==> src/rtl/alu_sequencer_pkg.sv <==
// Shared opcode, flag-index and FSM state definitions for the ALU sequencer slice.
package alu_sequencer_pkg;

  localparam logic [7:0] OP_NOP = 8'h00;
  localparam logic [7:0] OP_ADD = 8'h01;
  localparam logic [7:0] OP_SUB = 8'h02;
  localparam logic [7:0] OP_SHR = 8'h0D;
  localparam logic [7:0] OP_CMP = 8'h0F;
  localparam logic [7:0] OP_MOV = 8'h80;
  localparam logic [7:0] OP_LDI = 8'hC0;

  localparam int unsigned FLAG_Z = 0;
  localparam int unsigned FLAG_C = 1;
  localparam int unsigned FLAG_S = 2;
  localparam int unsigned FLAG_P = 3;
  localparam int unsigned FLAG_O = 6;

  typedef enum logic [1:0] {
    ST_IDLE  = 2'd0,
    ST_ISSUE = 2'd1,
    ST_WAIT  = 2'd2,
    ST_WB    = 2'd3
  } state_e;

  function automatic logic is_alu_op(input logic [7:0] op);
    return ((op >= OP_ADD) && (op <= OP_SHR)) || (op == OP_CMP) || (op == OP_MOV);
  endfunction

endpackage

==> src/rtl/alu_regfile.sv <==
// NREGS x DATA_W register file: two async operand read ports, async debug read,
// one synchronous write port, asynchronous clear.
module alu_regfile #(
  parameter int unsigned DATA_W = 8,
  parameter int unsigned NREGS  = 4,
  localparam int unsigned AW    = $clog2(NREGS)
) (
  input  logic              clk,
  input  logic              rst_n,
  input  logic              we_i,
  input  logic [AW-1:0]     waddr_i,
  input  logic [DATA_W-1:0] wdata_i,
  input  logic [AW-1:0]     raddr_a_i,
  output logic [DATA_W-1:0] rdata_a_o,
  input  logic [AW-1:0]     raddr_b_i,
  output logic [DATA_W-1:0] rdata_b_o,
  input  logic [AW-1:0]     dbg_addr_i,
  output logic [DATA_W-1:0] dbg_data_o
);

  logic [DATA_W-1:0] regs_q [NREGS];

  always_ff @(posedge clk or negedge rst_n) begin
    if (!rst_n) begin
      for (int unsigned i = 0; i < NREGS; i++) regs_q[i] <= '0;
    end else if (we_i) begin
      regs_q[waddr_i] <= wdata_i;
    end
  end

  assign rdata_a_o  = regs_q[raddr_a_i];
  assign rdata_b_o  = regs_q[raddr_b_i];
  assign dbg_data_o = regs_q[dbg_addr_i];

endmodule

==> src/rtl/alu_sequencer.sv <==
// Accepts 24-bit instructions, issues register operands to an external ALU,
// waits the fixed ALU latency and writes the result/flags back.
module alu_sequencer
  import alu_sequencer_pkg::*;
#(
  parameter int unsigned DATA_W  = 8,
  parameter int unsigned NREGS   = 4,
  parameter int unsigned ALU_LAT = 2
) (
  input  logic              clk,
  input  logic              rst_n,
  input  logic [23:0]       instr,
  input  logic              instr_valid,
  output logic              instr_ready,
  output logic [7:0]        alu_sel,
  output logic [DATA_W-1:0] alu_a,
  output logic [DATA_W-1:0] alu_b,
  input  logic [DATA_W-1:0] alu_x,
  input  logic [7:0]        alu_flags,
  output logic [7:0]        flags_q,
  output logic              done,
  output logic              err,
  input  logic [1:0]        dbg_addr,
  output logic [DATA_W-1:0] dbg_data
);

  localparam int unsigned CW = $clog2(ALU_LAT + 1);

  state_e            state_q, state_d;
  logic [CW-1:0]     cnt_q, cnt_d;
  logic [7:0]        op_q, op_d;
  logic [1:0]        rd_q, rd_d;
  logic [1:0]        rs_q, rs_d;
  logic [7:0]        sel_q, sel_d;
  logic [DATA_W-1:0] a_q, a_d;
  logic [DATA_W-1:0] b_q, b_d;
  logic [7:0]        flg_q, flg_d;
  logic              done_q, done_d;
  logic              err_q, err_d;

  logic              rf_we;
  logic [1:0]        rf_waddr;
  logic [DATA_W-1:0] rf_wdata;
  logic [DATA_W-1:0] rf_rd_data;
  logic [DATA_W-1:0] rf_rs_data;

  alu_regfile #(
    .DATA_W (DATA_W),
    .NREGS  (NREGS)
  ) u_regfile (
    .clk        (clk),
    .rst_n      (rst_n),
    .we_i       (rf_we),
    .waddr_i    (rf_waddr),
    .wdata_i    (rf_wdata),
    .raddr_a_i  (rd_q),
    .rdata_a_o  (rf_rd_data),
    .raddr_b_i  (rs_q),
    .rdata_b_o  (rf_rs_data),
    .dbg_addr_i (dbg_addr),
    .dbg_data_o (dbg_data)
  );

  always_ff @(posedge clk or negedge rst_n) begin
    if (!rst_n) begin
      state_q <= ST_IDLE;
      cnt_q   <= '0;
      op_q    <= '0;
      rd_q    <= '0;
      rs_q    <= '0;
      sel_q   <= '0;
      a_q     <= '0;
      b_q     <= '0;
      flg_q   <= '0;
      done_q  <= 1'b0;
      err_q   <= 1'b0;
    end else begin
      state_q <= state_d;
      cnt_q   <= cnt_d;
      op_q    <= op_d;
      rd_q    <= rd_d;
      rs_q    <= rs_d;
      sel_q   <= sel_d;
      a_q     <= a_d;
      b_q     <= b_d;
      flg_q   <= flg_d;
      done_q  <= done_d;
      err_q   <= err_d;
    end
  end

  always_comb begin
    state_d  = state_q;
    cnt_d    = cnt_q;
    op_d     = op_q;
    rd_d     = rd_q;
    rs_d     = rs_q;
    sel_d    = sel_q;
    a_d      = a_q;
    b_d      = b_q;
    flg_d    = flg_q;
    done_d   = 1'b0;
    err_d    = 1'b0;
    rf_we    = 1'b0;
    rf_waddr = rd_q;
    rf_wdata = alu_x;

    unique case (state_q)
      ST_IDLE: begin
        if (instr_valid) begin
          if (is_alu_op(instr[23:16])) begin
            op_d    = instr[23:16];
            rd_d    = instr[15:14];
            rs_d    = instr[13:12];
            state_d = ST_ISSUE;
          end else if (instr[23:16] == OP_LDI) begin
            // LDI retires directly from IDLE through the write port; the ALU stays idle
            rf_we    = 1'b1;
            rf_waddr = instr[15:14];
            rf_wdata = DATA_W'(instr[7:0]);
            done_d   = 1'b1;
          end else begin
            err_d = 1'b1;
          end
        end
      end
      ST_ISSUE: begin
        sel_d   = op_q;
        a_d     = rf_rd_data;
        b_d     = rf_rs_data;
        cnt_d   = CW'(1);
        state_d = ST_WAIT;
      end
      ST_WAIT: begin
        if (cnt_q == CW'(ALU_LAT)) begin
          state_d = ST_WB;
        end else begin
          cnt_d = cnt_q + CW'(1);
        end
      end
      ST_WB: begin
        flg_d   = alu_flags;
        rf_we   = (op_q != OP_CMP);
        done_d  = 1'b1;
        sel_d   = OP_NOP;
        state_d = ST_IDLE;
      end
      default: state_d = ST_IDLE;
    endcase
  end

  assign instr_ready = (state_q == ST_IDLE);
  assign alu_sel     = sel_q;
  assign alu_a       = a_q;
  assign alu_b       = b_q;
  assign flags_q     = flg_q;
  assign done        = done_q;
  assign err         = err_q;

endmodule

==> config.mk <==
export PLATFORM = asap7
export DESIGN_NAME = alu_sequencer
export DESIGN_NICKNAME = d
export VERILOG_FILES = /design/src/rtl/alu_sequencer_pkg.sv /design/src/rtl/alu_regfile.sv /design/src/rtl/alu_sequencer.sv
export SDC_FILE = /design/constraint.sdc
export NUM_CORES = 1
export LEC_CHECK = 0
export BUFFER_PORTS_ARGS = -buffer_cell BUFx2_ASAP7_75t_R
export CORE_MARGIN = 0.75
export CORE_UTILIZATION = 58
export CORNER = BC
export CTS_CLUSTER_DIAMETER = 5
export DETAILED_ROUTE_END_ITERATION = 7
export HOLD_SLACK_MARGIN = 2.0
export PLACE_DENSITY = 0.83
export SKIP_LAST_GASP = 1
export SLEW_MARGIN = 20
export SYNTH_ARGS = -nofsm -noshare
export SYNTH_HDL_FRONTEND = slang
export SYNTH_SLANG_ARGS = --single-unit
==> constraint.sdc <==
# times in ps, capacitances in fF
create_clock -name clk -period 260 [get_ports clk]
set_input_delay 26 -clock clk [delete_from_list [all_inputs] [get_ports clk]]
set_output_delay 26 -clock clk [all_outputs]
set_load 3 [all_outputs]
==> asap7_excerpts/config.mk <==
# Some lines of asap7/config.mk
# A value set with ?= is a default, which the design's own settings replace.
export DONT_USE_CELLS          = *x1p*_ASAP7* *xp*_ASAP7*
export DONT_USE_CELLS          += SDF* ICG*
export PLACE_DENSITY ?= 0.60
export MIN_ROUTING_LAYER       ?= M2
export MIN_CLK_ROUTING_LAYER   ?= M4
export MAX_ROUTING_LAYER       ?= M7
==> asap7_excerpts/tech.lef <==
# Some lines of asap7/lef/asap7_tech_1x_201209.lef
LAYER M2
  TYPE ROUTING ;
  DIRECTION HORIZONTAL ;
  WIDTH 0.018 ;
  PITCH 0.045 0.036 ;
END M2
LAYER M3
  TYPE ROUTING ;
  DIRECTION VERTICAL ;
  PITCH 0.036 ;
  WIDTH 0.018 ;
END M3
LAYER M4
  TYPE ROUTING ;
  DIRECTION HORIZONTAL ;
  PITCH 0.048 ;
  WIDTH 0.024 ;
END M4
LAYER M5
  TYPE ROUTING ;
  DIRECTION VERTICAL ;
  PITCH 0.048 ;
  WIDTH 0.024 ;
END M5
LAYER M6
  TYPE ROUTING ;
  DIRECTION HORIZONTAL ;
  PITCH 0.064 ;
  WIDTH 0.032 ;
END M6
LAYER M7
  TYPE ROUTING ;
  DIRECTION VERTICAL ;
  PITCH 0.064 ;
  WIDTH 0.032 ;
  TYPE ROUTING ;
  DIRECTION VERTICAL ;
END M7
# Some lines of asap7/lef/asap7sc7p5t_28_R_1x_220121a.lef
SITE asap7sc7p5t
  CLASS CORE ;
  SIZE 0.054 BY 0.270 ;
END asap7sc7p5t
==> asap7_excerpts/setRC.tcl <==
# Some lines of asap7/setRC.tcl
# Resistance in kohm and capacitance in fF, per um of wire. Final timing uses extracted values instead.
set_layer_rc -layer M2 -resistance 4.62311E-02 -capacitance 1.84542E-01
set_layer_rc -layer M3 -resistance 3.63251E-02 -capacitance 1.53955E-01
set_layer_rc -layer M4 -resistance 2.03083E-02 -capacitance 1.89434E-01
set_layer_rc -layer M5 -resistance 1.93005E-02 -capacitance 1.71593E-01
set_layer_rc -layer M6 -resistance 1.18619E-02 -capacitance 1.76146E-01
set_layer_rc -layer M7 -resistance 1.25311E-02 -capacitance 1.47030E-01
set_wire_rc -signal -resistance 3.23151E-02 -capacitance 1.73323E-01
set_wire_rc -clock -resistance 5.13971E-02 -capacitance 1.44549E-01
==> asap7_excerpts/cells.lib <==
/* An excerpt, not the whole library; the values are those that the flow read. Cells: for some kinds
   of gate, the type with the most total area after synthesis. Some cells of the worst setup path
   after synthesis are included. Delay tables are given for some arcs of that path, cut to the rows
   and columns near its slews and loads. Where several tables fit an arc's edges, the slowest sets
   its delay; tables that set no delay on this path are left out. Further tables are examples, with
   their first few index points only. All files have the units and conditions of the first. Other
   cells, attributes and tables are omitted. */
/* asap7/lib/NLDM/asap7sc7p5t_AO_RVT_FF_nldm_211120.lib.gz */
library (asap7sc7p5t_AO_RVT_FF_nldm_211120) {
  delay_model : table_lookup;
  capacitive_load_unit (1,ff);
  leakage_power_unit : "1pW";
  time_unit : "1ps";
  voltage_unit : "1V";
  input_threshold_pct_fall : 50;
  input_threshold_pct_rise : 50;
  nom_temperature : 0;
  nom_voltage : 0.77;
  output_threshold_pct_fall : 50;
  output_threshold_pct_rise : 50;
  slew_lower_threshold_pct_fall : 10;
  slew_lower_threshold_pct_rise : 10;
  slew_upper_threshold_pct_fall : 90;
  slew_upper_threshold_pct_rise : 90;
  operating_conditions (PVT_0P77V_0C) {
    process : 1;
    temperature : 0;
    voltage : 0.77;
  }
  lu_table_template (delay_template_7x7_x1) {
    variable_1 : input_net_transition;
    variable_2 : total_output_net_capacitance;
  }
  cell (AOI21x1_ASAP7_75t_R) {
    area : 0.11664;
    pin (Y) {
      direction : output;
      function : "(!A1 * !B) + (!A2 * !B)";
      max_capacitance : 23.04;
      timing () {
        related_pin : "B";
        timing_sense : negative_unate;
        timing_type : combinational;
        when : "(A1 * !A2)";
        cell_rise (delay_template_7x7_x1) {
          index_1 ("5, 10");
          index_2 ("0.36, 0.72");
          values ( \
            "6.58224, 7.57425", \
            "8.05003, 9.04459" \
          );
        }
      }
    }
    pin (A1) {
      direction : input;
      capacitance : 1.23979;
      rise_capacitance : 1.22328;
      fall_capacitance : 1.23979;
    }
    pin (A2) {
      direction : input;
      capacitance : 1.08977;
      rise_capacitance : 1.08884;
      fall_capacitance : 1.08977;
    }
    pin (B) {
      direction : input;
      capacitance : 1.24162;
      rise_capacitance : 1.24162;
      fall_capacitance : 1.23913;
    }
  }
}
/* asap7/lib/NLDM/asap7sc7p5t_INVBUF_RVT_FF_nldm_220122.lib.gz */
library (asap7sc7p5t_INVBUF_RVT_FF_nldm_211120) {
  lu_table_template (delay_template_7x7_x1) {
    variable_1 : input_net_transition;
    variable_2 : total_output_net_capacitance;
  }
  cell (BUFx6f_ASAP7_75t_R) {
    area : 0.1458;
    pin (Y) {
      direction : output;
      function : "A";
      max_capacitance : 184.32;
      timing () {
        related_pin : "A";
        timing_sense : positive_unate;
        timing_type : combinational;
        cell_fall (delay_template_7x7_x1) {
          index_1 ("5, 10, 20");
          index_2 ("5.76, 11.52");
          values ( \
            "13.293, 16.0337", \
            "14.9841, 17.745", \
            "18.0847, 20.795" \
          );
        }
      }
    }
    pin (A) {
      direction : input;
      capacitance : 1.33316;
      rise_capacitance : 1.33316;
      fall_capacitance : 1.32962;
    }
  }
}
/* asap7/lib/NLDM/asap7sc7p5t_OA_RVT_FF_nldm_211120.lib.gz */
library (asap7sc7p5t_OA_RVT_FF_nldm_211120) {
  power_lut_template (power_template_7x7_x1) {
    variable_1 : input_transition_time;
    variable_2 : total_output_net_capacitance;
  }
  cell (OA211x2_ASAP7_75t_R) {
    area : 0.11664;
    leakage_power () {
      value : 109.87;
    }
    pin (Y) {
      direction : output;
      function : "(A1 * B * C) + (A2 * B * C)";
      max_capacitance : 92.16;
      internal_power () {
        related_pin : "C";
        when : "(!A1 * A2 * B)";
        rise_power (power_template_7x7_x1) {
          index_1 ("5, 10, 20");
          index_2 ("1.44, 2.88, 5.76");
          values ( \
            "0.241871, 0.248194, 0.257926", \
            "0.239628, 0.245737, 0.255553", \
            "0.236844, 0.242005, 0.245015" \
          );
        }
      }
    }
    pin (A1) {
      direction : input;
      capacitance : 0.541166;
      rise_capacitance : 0.536639;
      fall_capacitance : 0.541166;
    }
    pin (A2) {
      direction : input;
      capacitance : 0.570419;
      rise_capacitance : 0.570067;
      fall_capacitance : 0.570419;
    }
    pin (B) {
      direction : input;
      capacitance : 0.437017;
      rise_capacitance : 0.437017;
      fall_capacitance : 0.430291;
    }
    pin (C) {
      direction : input;
      capacitance : 0.447261;
      rise_capacitance : 0.447261;
      fall_capacitance : 0.439142;
    }
  }
}
/* asap7/lib/NLDM/asap7sc7p5t_SIMPLE_RVT_FF_nldm_211120.lib.gz */
library (asap7sc7p5t_SIMPLE_RVT_FF_nldm_250407) {
  lu_table_template (delay_template_7x7) {
    variable_1 : input_net_transition;
    variable_2 : total_output_net_capacitance;
  }
  cell (AND3x1_ASAP7_75t_R) {
    area : 0.08748;
    pin (Y) {
      direction : output;
      function : "(A * B * C)";
      max_capacitance : 46.08;
      timing () {
        related_pin : "B";
        timing_sense : positive_unate;
        timing_type : combinational;
        cell_fall (delay_template_7x7) {
          index_1 ("5, 10");
          index_2 ("0.72, 1.44");
          values ( \
            "10.8454, 12.7687", \
            "12.4947, 14.4225" \
          );
        }
      }
    }
    pin (A) {
      direction : input;
      capacitance : 0.653322;
      rise_capacitance : 0.652422;
      fall_capacitance : 0.653322;
    }
    pin (B) {
      direction : input;
      capacitance : 0.612447;
      rise_capacitance : 0.612447;
      fall_capacitance : 0.601276;
    }
    pin (C) {
      direction : input;
      capacitance : 0.645417;
      rise_capacitance : 0.645417;
      fall_capacitance : 0.633478;
    }
  }
  cell (NAND2x1_ASAP7_75t_R) {
    area : 0.08748;
    cell_leakage_power : 73.0228;
    leakage_power () {
      value : 73.0228;
    }
    pin (Y) {
      direction : output;
      function : "(!A) + (!B)";
      max_capacitance : 46.08;
    }
    pin (A) {
      direction : input;
      capacitance : 1.07898;
      rise_capacitance : 1.07898;
      fall_capacitance : 1.04531;
    }
    pin (B) {
      direction : input;
      capacitance : 1.08055;
      rise_capacitance : 1.07894;
      fall_capacitance : 1.08055;
    }
  }
  cell (OR4x1_ASAP7_75t_R) {
    area : 0.10206;
    pin (Y) {
      direction : output;
      function : "(A) + (B) + (C) + (D)";
      max_capacitance : 46.08;
      timing () {
        related_pin : "D";
        timing_sense : positive_unate;
        timing_type : combinational;
        cell_fall (delay_template_7x7) {
          index_1 ("20, 40");
          index_2 ("0.72, 1.44, 2.88");
          values ( \
            "27.7786, 30.6621, 35.3639", \
            "30.1552, 33.0999, 37.8695" \
          );
        }
      }
    }
    pin (A) {
      direction : input;
      capacitance : 0.65693;
      rise_capacitance : 0.65693;
      fall_capacitance : 0.65538;
    }
    pin (B) {
      direction : input;
      capacitance : 0.613645;
      rise_capacitance : 0.602144;
      fall_capacitance : 0.613645;
    }
    pin (C) {
      direction : input;
      capacitance : 0.612334;
      rise_capacitance : 0.599666;
      fall_capacitance : 0.612334;
    }
    pin (D) {
      direction : input;
      capacitance : 0.630443;
      rise_capacitance : 0.61667;
      fall_capacitance : 0.630443;
    }
  }
}
/* asap7/lib/NLDM/asap7sc7p5t_SEQ_RVT_FF_nldm_220123.lib */
library (asap7sc7p5t_SEQ_RVT_FF_nldm_220123) {
  lu_table_template (delay_template_7x7) {
    variable_1 : input_net_transition;
    variable_2 : total_output_net_capacitance;
  }
  power_lut_template (passive_power_template_7x1) {
    variable_1 : input_transition_time;
  }
  cell (DFFASRHQNx1_ASAP7_75t_R) {
    area : 0.37908;
    leakage_power () {
      value : 190.671;
    }
    pin (QN) {
      direction : output;
      function : "IQN";
      max_capacitance : 46.08;
      timing () {
        related_pin : "CLK";
        timing_sense : non_unate;
        timing_type : rising_edge;
        cell_fall (delay_template_7x7) {
          index_1 ("5, 10");
          index_2 ("1.44, 2.88");
          values ( \
            "40.4407, 46.7566", \
            "41.9779, 48.2945" \
          );
        }
      }
    }
    pin (CLK) {
      direction : input;
      capacitance : 0.503152;
      rise_capacitance : 0.503152;
      fall_capacitance : 0.502958;
      internal_power () {
        when : "(!D * !RESETN * !SETN * !QN)";
        rise_power (passive_power_template_7x1) {
          index_1 ("5, 10, 20");
          values ( \
            "0.3345, 0.32966, 0.324972" \
          );
        }
      }
    }
    pin (D) {
      direction : input;
      capacitance : 0.623429;
      rise_capacitance : 0.623429;
      fall_capacitance : 0.620511;
    }
    pin (RESETN) {
      direction : input;
      capacitance : 0.802909;
      rise_capacitance : 0.802909;
      fall_capacitance : 0.800303;
    }
    pin (SETN) {
      direction : input;
      capacitance : 1.16446;
      rise_capacitance : 1.16211;
      fall_capacitance : 1.16446;
    }
    ff (IQN,IQNN) {
      clear : "!SETN";
      clocked_on : "CLK";
      next_state : "!D";
      preset : "!RESETN";
    }
  }
}
-- The excerpt's cells in the synthesized netlist
- cells by type (cell type ; count ; total area (um2)):
    DFFASRHQNx1 ; 82 ; 31.085
    OA211x2 ; 42 ; 4.899
    NAND2x1 ; 50 ; 4.374
    AOI21x1 ; 32 ; 3.732
    AND3x1 ; 30 ; 2.624
    BUFx6f ; 4 ; 0.583
    OR4x1 ; 4 ; 0.408
    types not in the excerpt (24) ; 284 ; 22.643
    all cells ; 528 ; 70.348

-- Cell delays on the worst setup path before layout
Ideal clock, no wire load.
- kind: register to register
- clock arrival at the launching flip-flop: 0.0 ps
- arc by arc (cell type ; arc ; edge in and out ; input slew (ps) ; fanout ; output load (fF) ; arc delay (ps) ; arrival at the output (ps)):
    DFFASRHQNx1 ; CLK to QN ; rise to fall ; 0.0 ; 3 ; 2.33 ; 42.8 ; 42.8
    OR4x1 ; D to Y ; fall to fall ; 23.9 ; 1 ; 0.56 ; 27.6 ; 70.4
    OR5x1 ; E to Y ; fall to fall ; 9.2 ; 3 ; 2.13 ; 37.9 ; 108.3
    AO32x1 ; A3 to Y ; fall to fall ; 18.8 ; 1 ; 0.69 ; 25.0 ; 133.3
    BUFx3 ; A to Y ; fall to fall ; 8.7 ; 9 ; 9.45 ; 20.7 ; 154.0
    BUFx6f ; A to Y ; fall to fall ; 18.6 ; 10 ; 6.01 ; 17.8 ; 171.8
    AND3x1 ; B to Y ; fall to fall ; 8.8 ; 1 ; 1.24 ; 13.5 ; 185.3
    AOI21x1 ; B to Y ; fall to rise ; 9.4 ; 1 ; 0.62 ; 8.6 ; 193.9
- arrival: 193.9 ps
- required time: 244.8 ps
- path slack: 50.9 ps

==> impl_metrics.csv <==
group,metric,value,unit
run_status,status,"complete, no violations",
power_and_ir_drop,p_leak,44.2,nW
critical_path,crit_type,"reg -> reg",
floorplanning,initial_core_util,59.4,%
grt,grt_pass1_vias,4976,
yosys,syn_area_per_cell,0.133,um2
clocking,clk_path_buf_depth,2,
grt,grt_overflow,0,
sta,clock_skew,3.80,ps
sta,tightest_slew,108,ps
flow_run,cap_violations,0,
grt,grt_max_degree,34,
power_and_ir_drop,vdd.ir_drop.worst,15.4,mV
critical_path,r2r_cells,6,
routing,m4WireLength,142,um
sta,fmax,4.07,GHz
yosys,syn_area,70.3,um2
critical_path,cp_max_fo,26,
sta,maxSlewViolCount,0,
routing,ant_nets,0,
sta,hold_violations,0,
place,hpwl,1060,um
final_layout,fin_nets,749,
sta,setup_viol,0,
clocking,tritoncts.num_buffers,9,
routing,dr.pass1.iters,5,
yosys,ys_seq_elements,82,
yosys,synth_common_cells,"92 x INVx1, 82 x DFFASRHQNx1, 50 x NAND2x1",
yosys,synth_most_common_cell,"INVx1",
critical_path,cp_num_cells,6,
routing,num_vias,5370,
final_layout,synthToLayoutAreaGrowth,19.3,%
floorplanning,dieHeight,12.5,um
yosys,ys_async_sr_fraction,100,%
sta,min_period,246,ps
yosys,yosys.cell_types.count,31,
routing,drt-total-wl,1410,um
yosys,synth_top_area_share,44.2,%
critical_path,crit_buf_inv,1,
grt,grt_pass1_wl,2280,um
clocking,clk_latency,49,ps
sta,setup_tns,0,ps
critical_path,cp.required,304,ps
clocking,cts_tree,"built",
critical_path,max_stage_delay,46,ps
yosys,synthFlopType,"DFFASRHQNx1",
clocking,cts.sinks,82,
final_layout,diodes,0,
routing,drc_errors,0,
yosys,ys_top_cells_by_area,"DFFASRHQNx1 44%, OA211x2 7.0%, NAND2x1 6.2%",
critical_path,arrival,290,ps
critical_path,end_kind,"register",
critical_path,worst_setup_path_start_kind,"register",
routing,drt-m2-wl,502,um
final_layout,fin_area,83.9,um2
clocking,htreeDepth,3,
routing,post_drt_wl_per_cell,1.78,um
floorplanning,num_io_pins,88,
grt,grt_usage,11.3,%
yosys,synth_top_cell_by_area,"DFFASRHQNx1",
critical_path,crit_chain,"BUFx3 > NAND3x1 > OR5x1 > OA21x2 > NAND2x2 > AOI21x1",
place,gp_congestion,0.614,
critical_path,critical-path-top-delay-family,"simple AND/OR/NAND/NOR gates",
routing,viasPerCell,6.81,
floorplanning,die_area,157,um2
critical_path,crit_slowest_cell,"DFFASRHQNx1",
floorplanning,die_x,12.5,um
final_layout,drive_gt1_share,33.3,%
sta,relSlewSlack,66.4,%
sta,rsz0062_at_grt,"no",
clocking,postCtsSetupRepairBufs,0,
routing,dr_wl_m3,698,um
clocking,cts.clk_slew.worst_paths,21,ps
clocking,root_buffer,"BUFx4",
floorplanning,core_area,118,um2
place,port_buffers,83,
worst_hold_path,hold_class,"in -> async",
yosys,netlist_instances,528,
yosys,synth_warnings,1,
sta,post-route-period-util,94.6,%
power_and_ir_drop,power_density,27500,nW/um2
floorplanning,rows,40,
routing,drt_iter0_markers,150,
place,postPlaceCellArea,80.1,um2
yosys,yosysSeqAreaShare,44.2,%
[area by class of cell]
type | instances | area (um2)
clock inverters | 6 | 0.802
tie cells | 82 | 3.59
fillers | 588 | 34.5
inverters | 92 | 4.02
well taps | 80 | 2.33
repair buffers | 119 | 8.98
multi-input cells | 318 | 32.1
flip-flops and latches | 82 | 31.1
clock buffers | 10 | 0.991
[cell usage in the layout, fill, tap and decap left out, types with 30 or more instances in the layout]
cell         synthesis  layout
BUFx2               27     111
INVx1               92      92
DFFASRHQNx1         82      82
TIEHIx1              1      82
NAND2x1             50      50
OA211x2             42      42
OA21x2              42      42
AO21x1              34      34
AOI21x1             32      32
AND3x1              30      30
[flip-flops by register name, summed over array words and instances, names as in the netlist, 2 cells and up]
register and cells:
rs_q 2, alu_a 8, u_regfile.regs_q 32, state_q 2, cnt_q 2, op_q 8
alu_b 8, rd_q 2, flags_q 8, alu_sel 8
[layer usage]
layer	GRT usage, %	vias to the layer above	part of all wire, %
M4	2.81	65	10
M7	0	-	0
M1	-	2038	-
M6	0	0	0
M5	3.96	0	4.4
M2	26.5	2892	36
M3	22.4	375	50
[final timing paths]
kind                            start             endpoint  slack [ps]
max                        state_q[0]  u_regfile.regs_q[6]          14
min                             rst_n  u_regfile.regs_q[4]         0.9
max reg2reg                state_q[0]  u_regfile.regs_q[6]          14
min reg2reg                alu_sel[2]           alu_sel[2]          38
max in group asynchronous       rst_n           alu_sel[4]         189
min in group clk            instr[14]              rd_q[0]           5
[through the flow]
step                std cells  worst slack (ps)  util [%]  power, mW  hold WS, ps
finish                    789              14.1      70.9       2.31        0.909
global route              789              6.70      70.9       2.38         2.53
CTS                       788              20.2      70.8       2.30         2.27
detailed placement        746              24.7      67.7       2.02         38.2
global placement          746              30.7      67.7       1.99         38.0
floorplan                 609              50.9         -       1.83         9.10
[timing repair]
item,4_1_cts,5_1_grt
hold buffers,26,1
resized for setup,0,0
endpoints found under the hold margin,43,1
[cells by family (layout without fill, tap and decap cells)]
logic type | after synthesis | in the layout | synth area share [%]
compound gates | 160 | 160 | 24.5
simple gates | 157 | 157 | 20.9
buf+inv | 127 | 227 | 10.1
flops | 82 | 82 | 44.2
other cells | 1 | 82 | 0.0622
xor+xnor | 1 | 1 | 0.228
[power by group]
part           internal [mW]  total [mW]  switching, mW
Clock                  0.106       0.290          0.184
Combinational          0.525        1.10          0.578
Sequential             0.742       0.914          0.171
Total                   1.37        2.31          0.934
(Power assumes the default switching activity.)
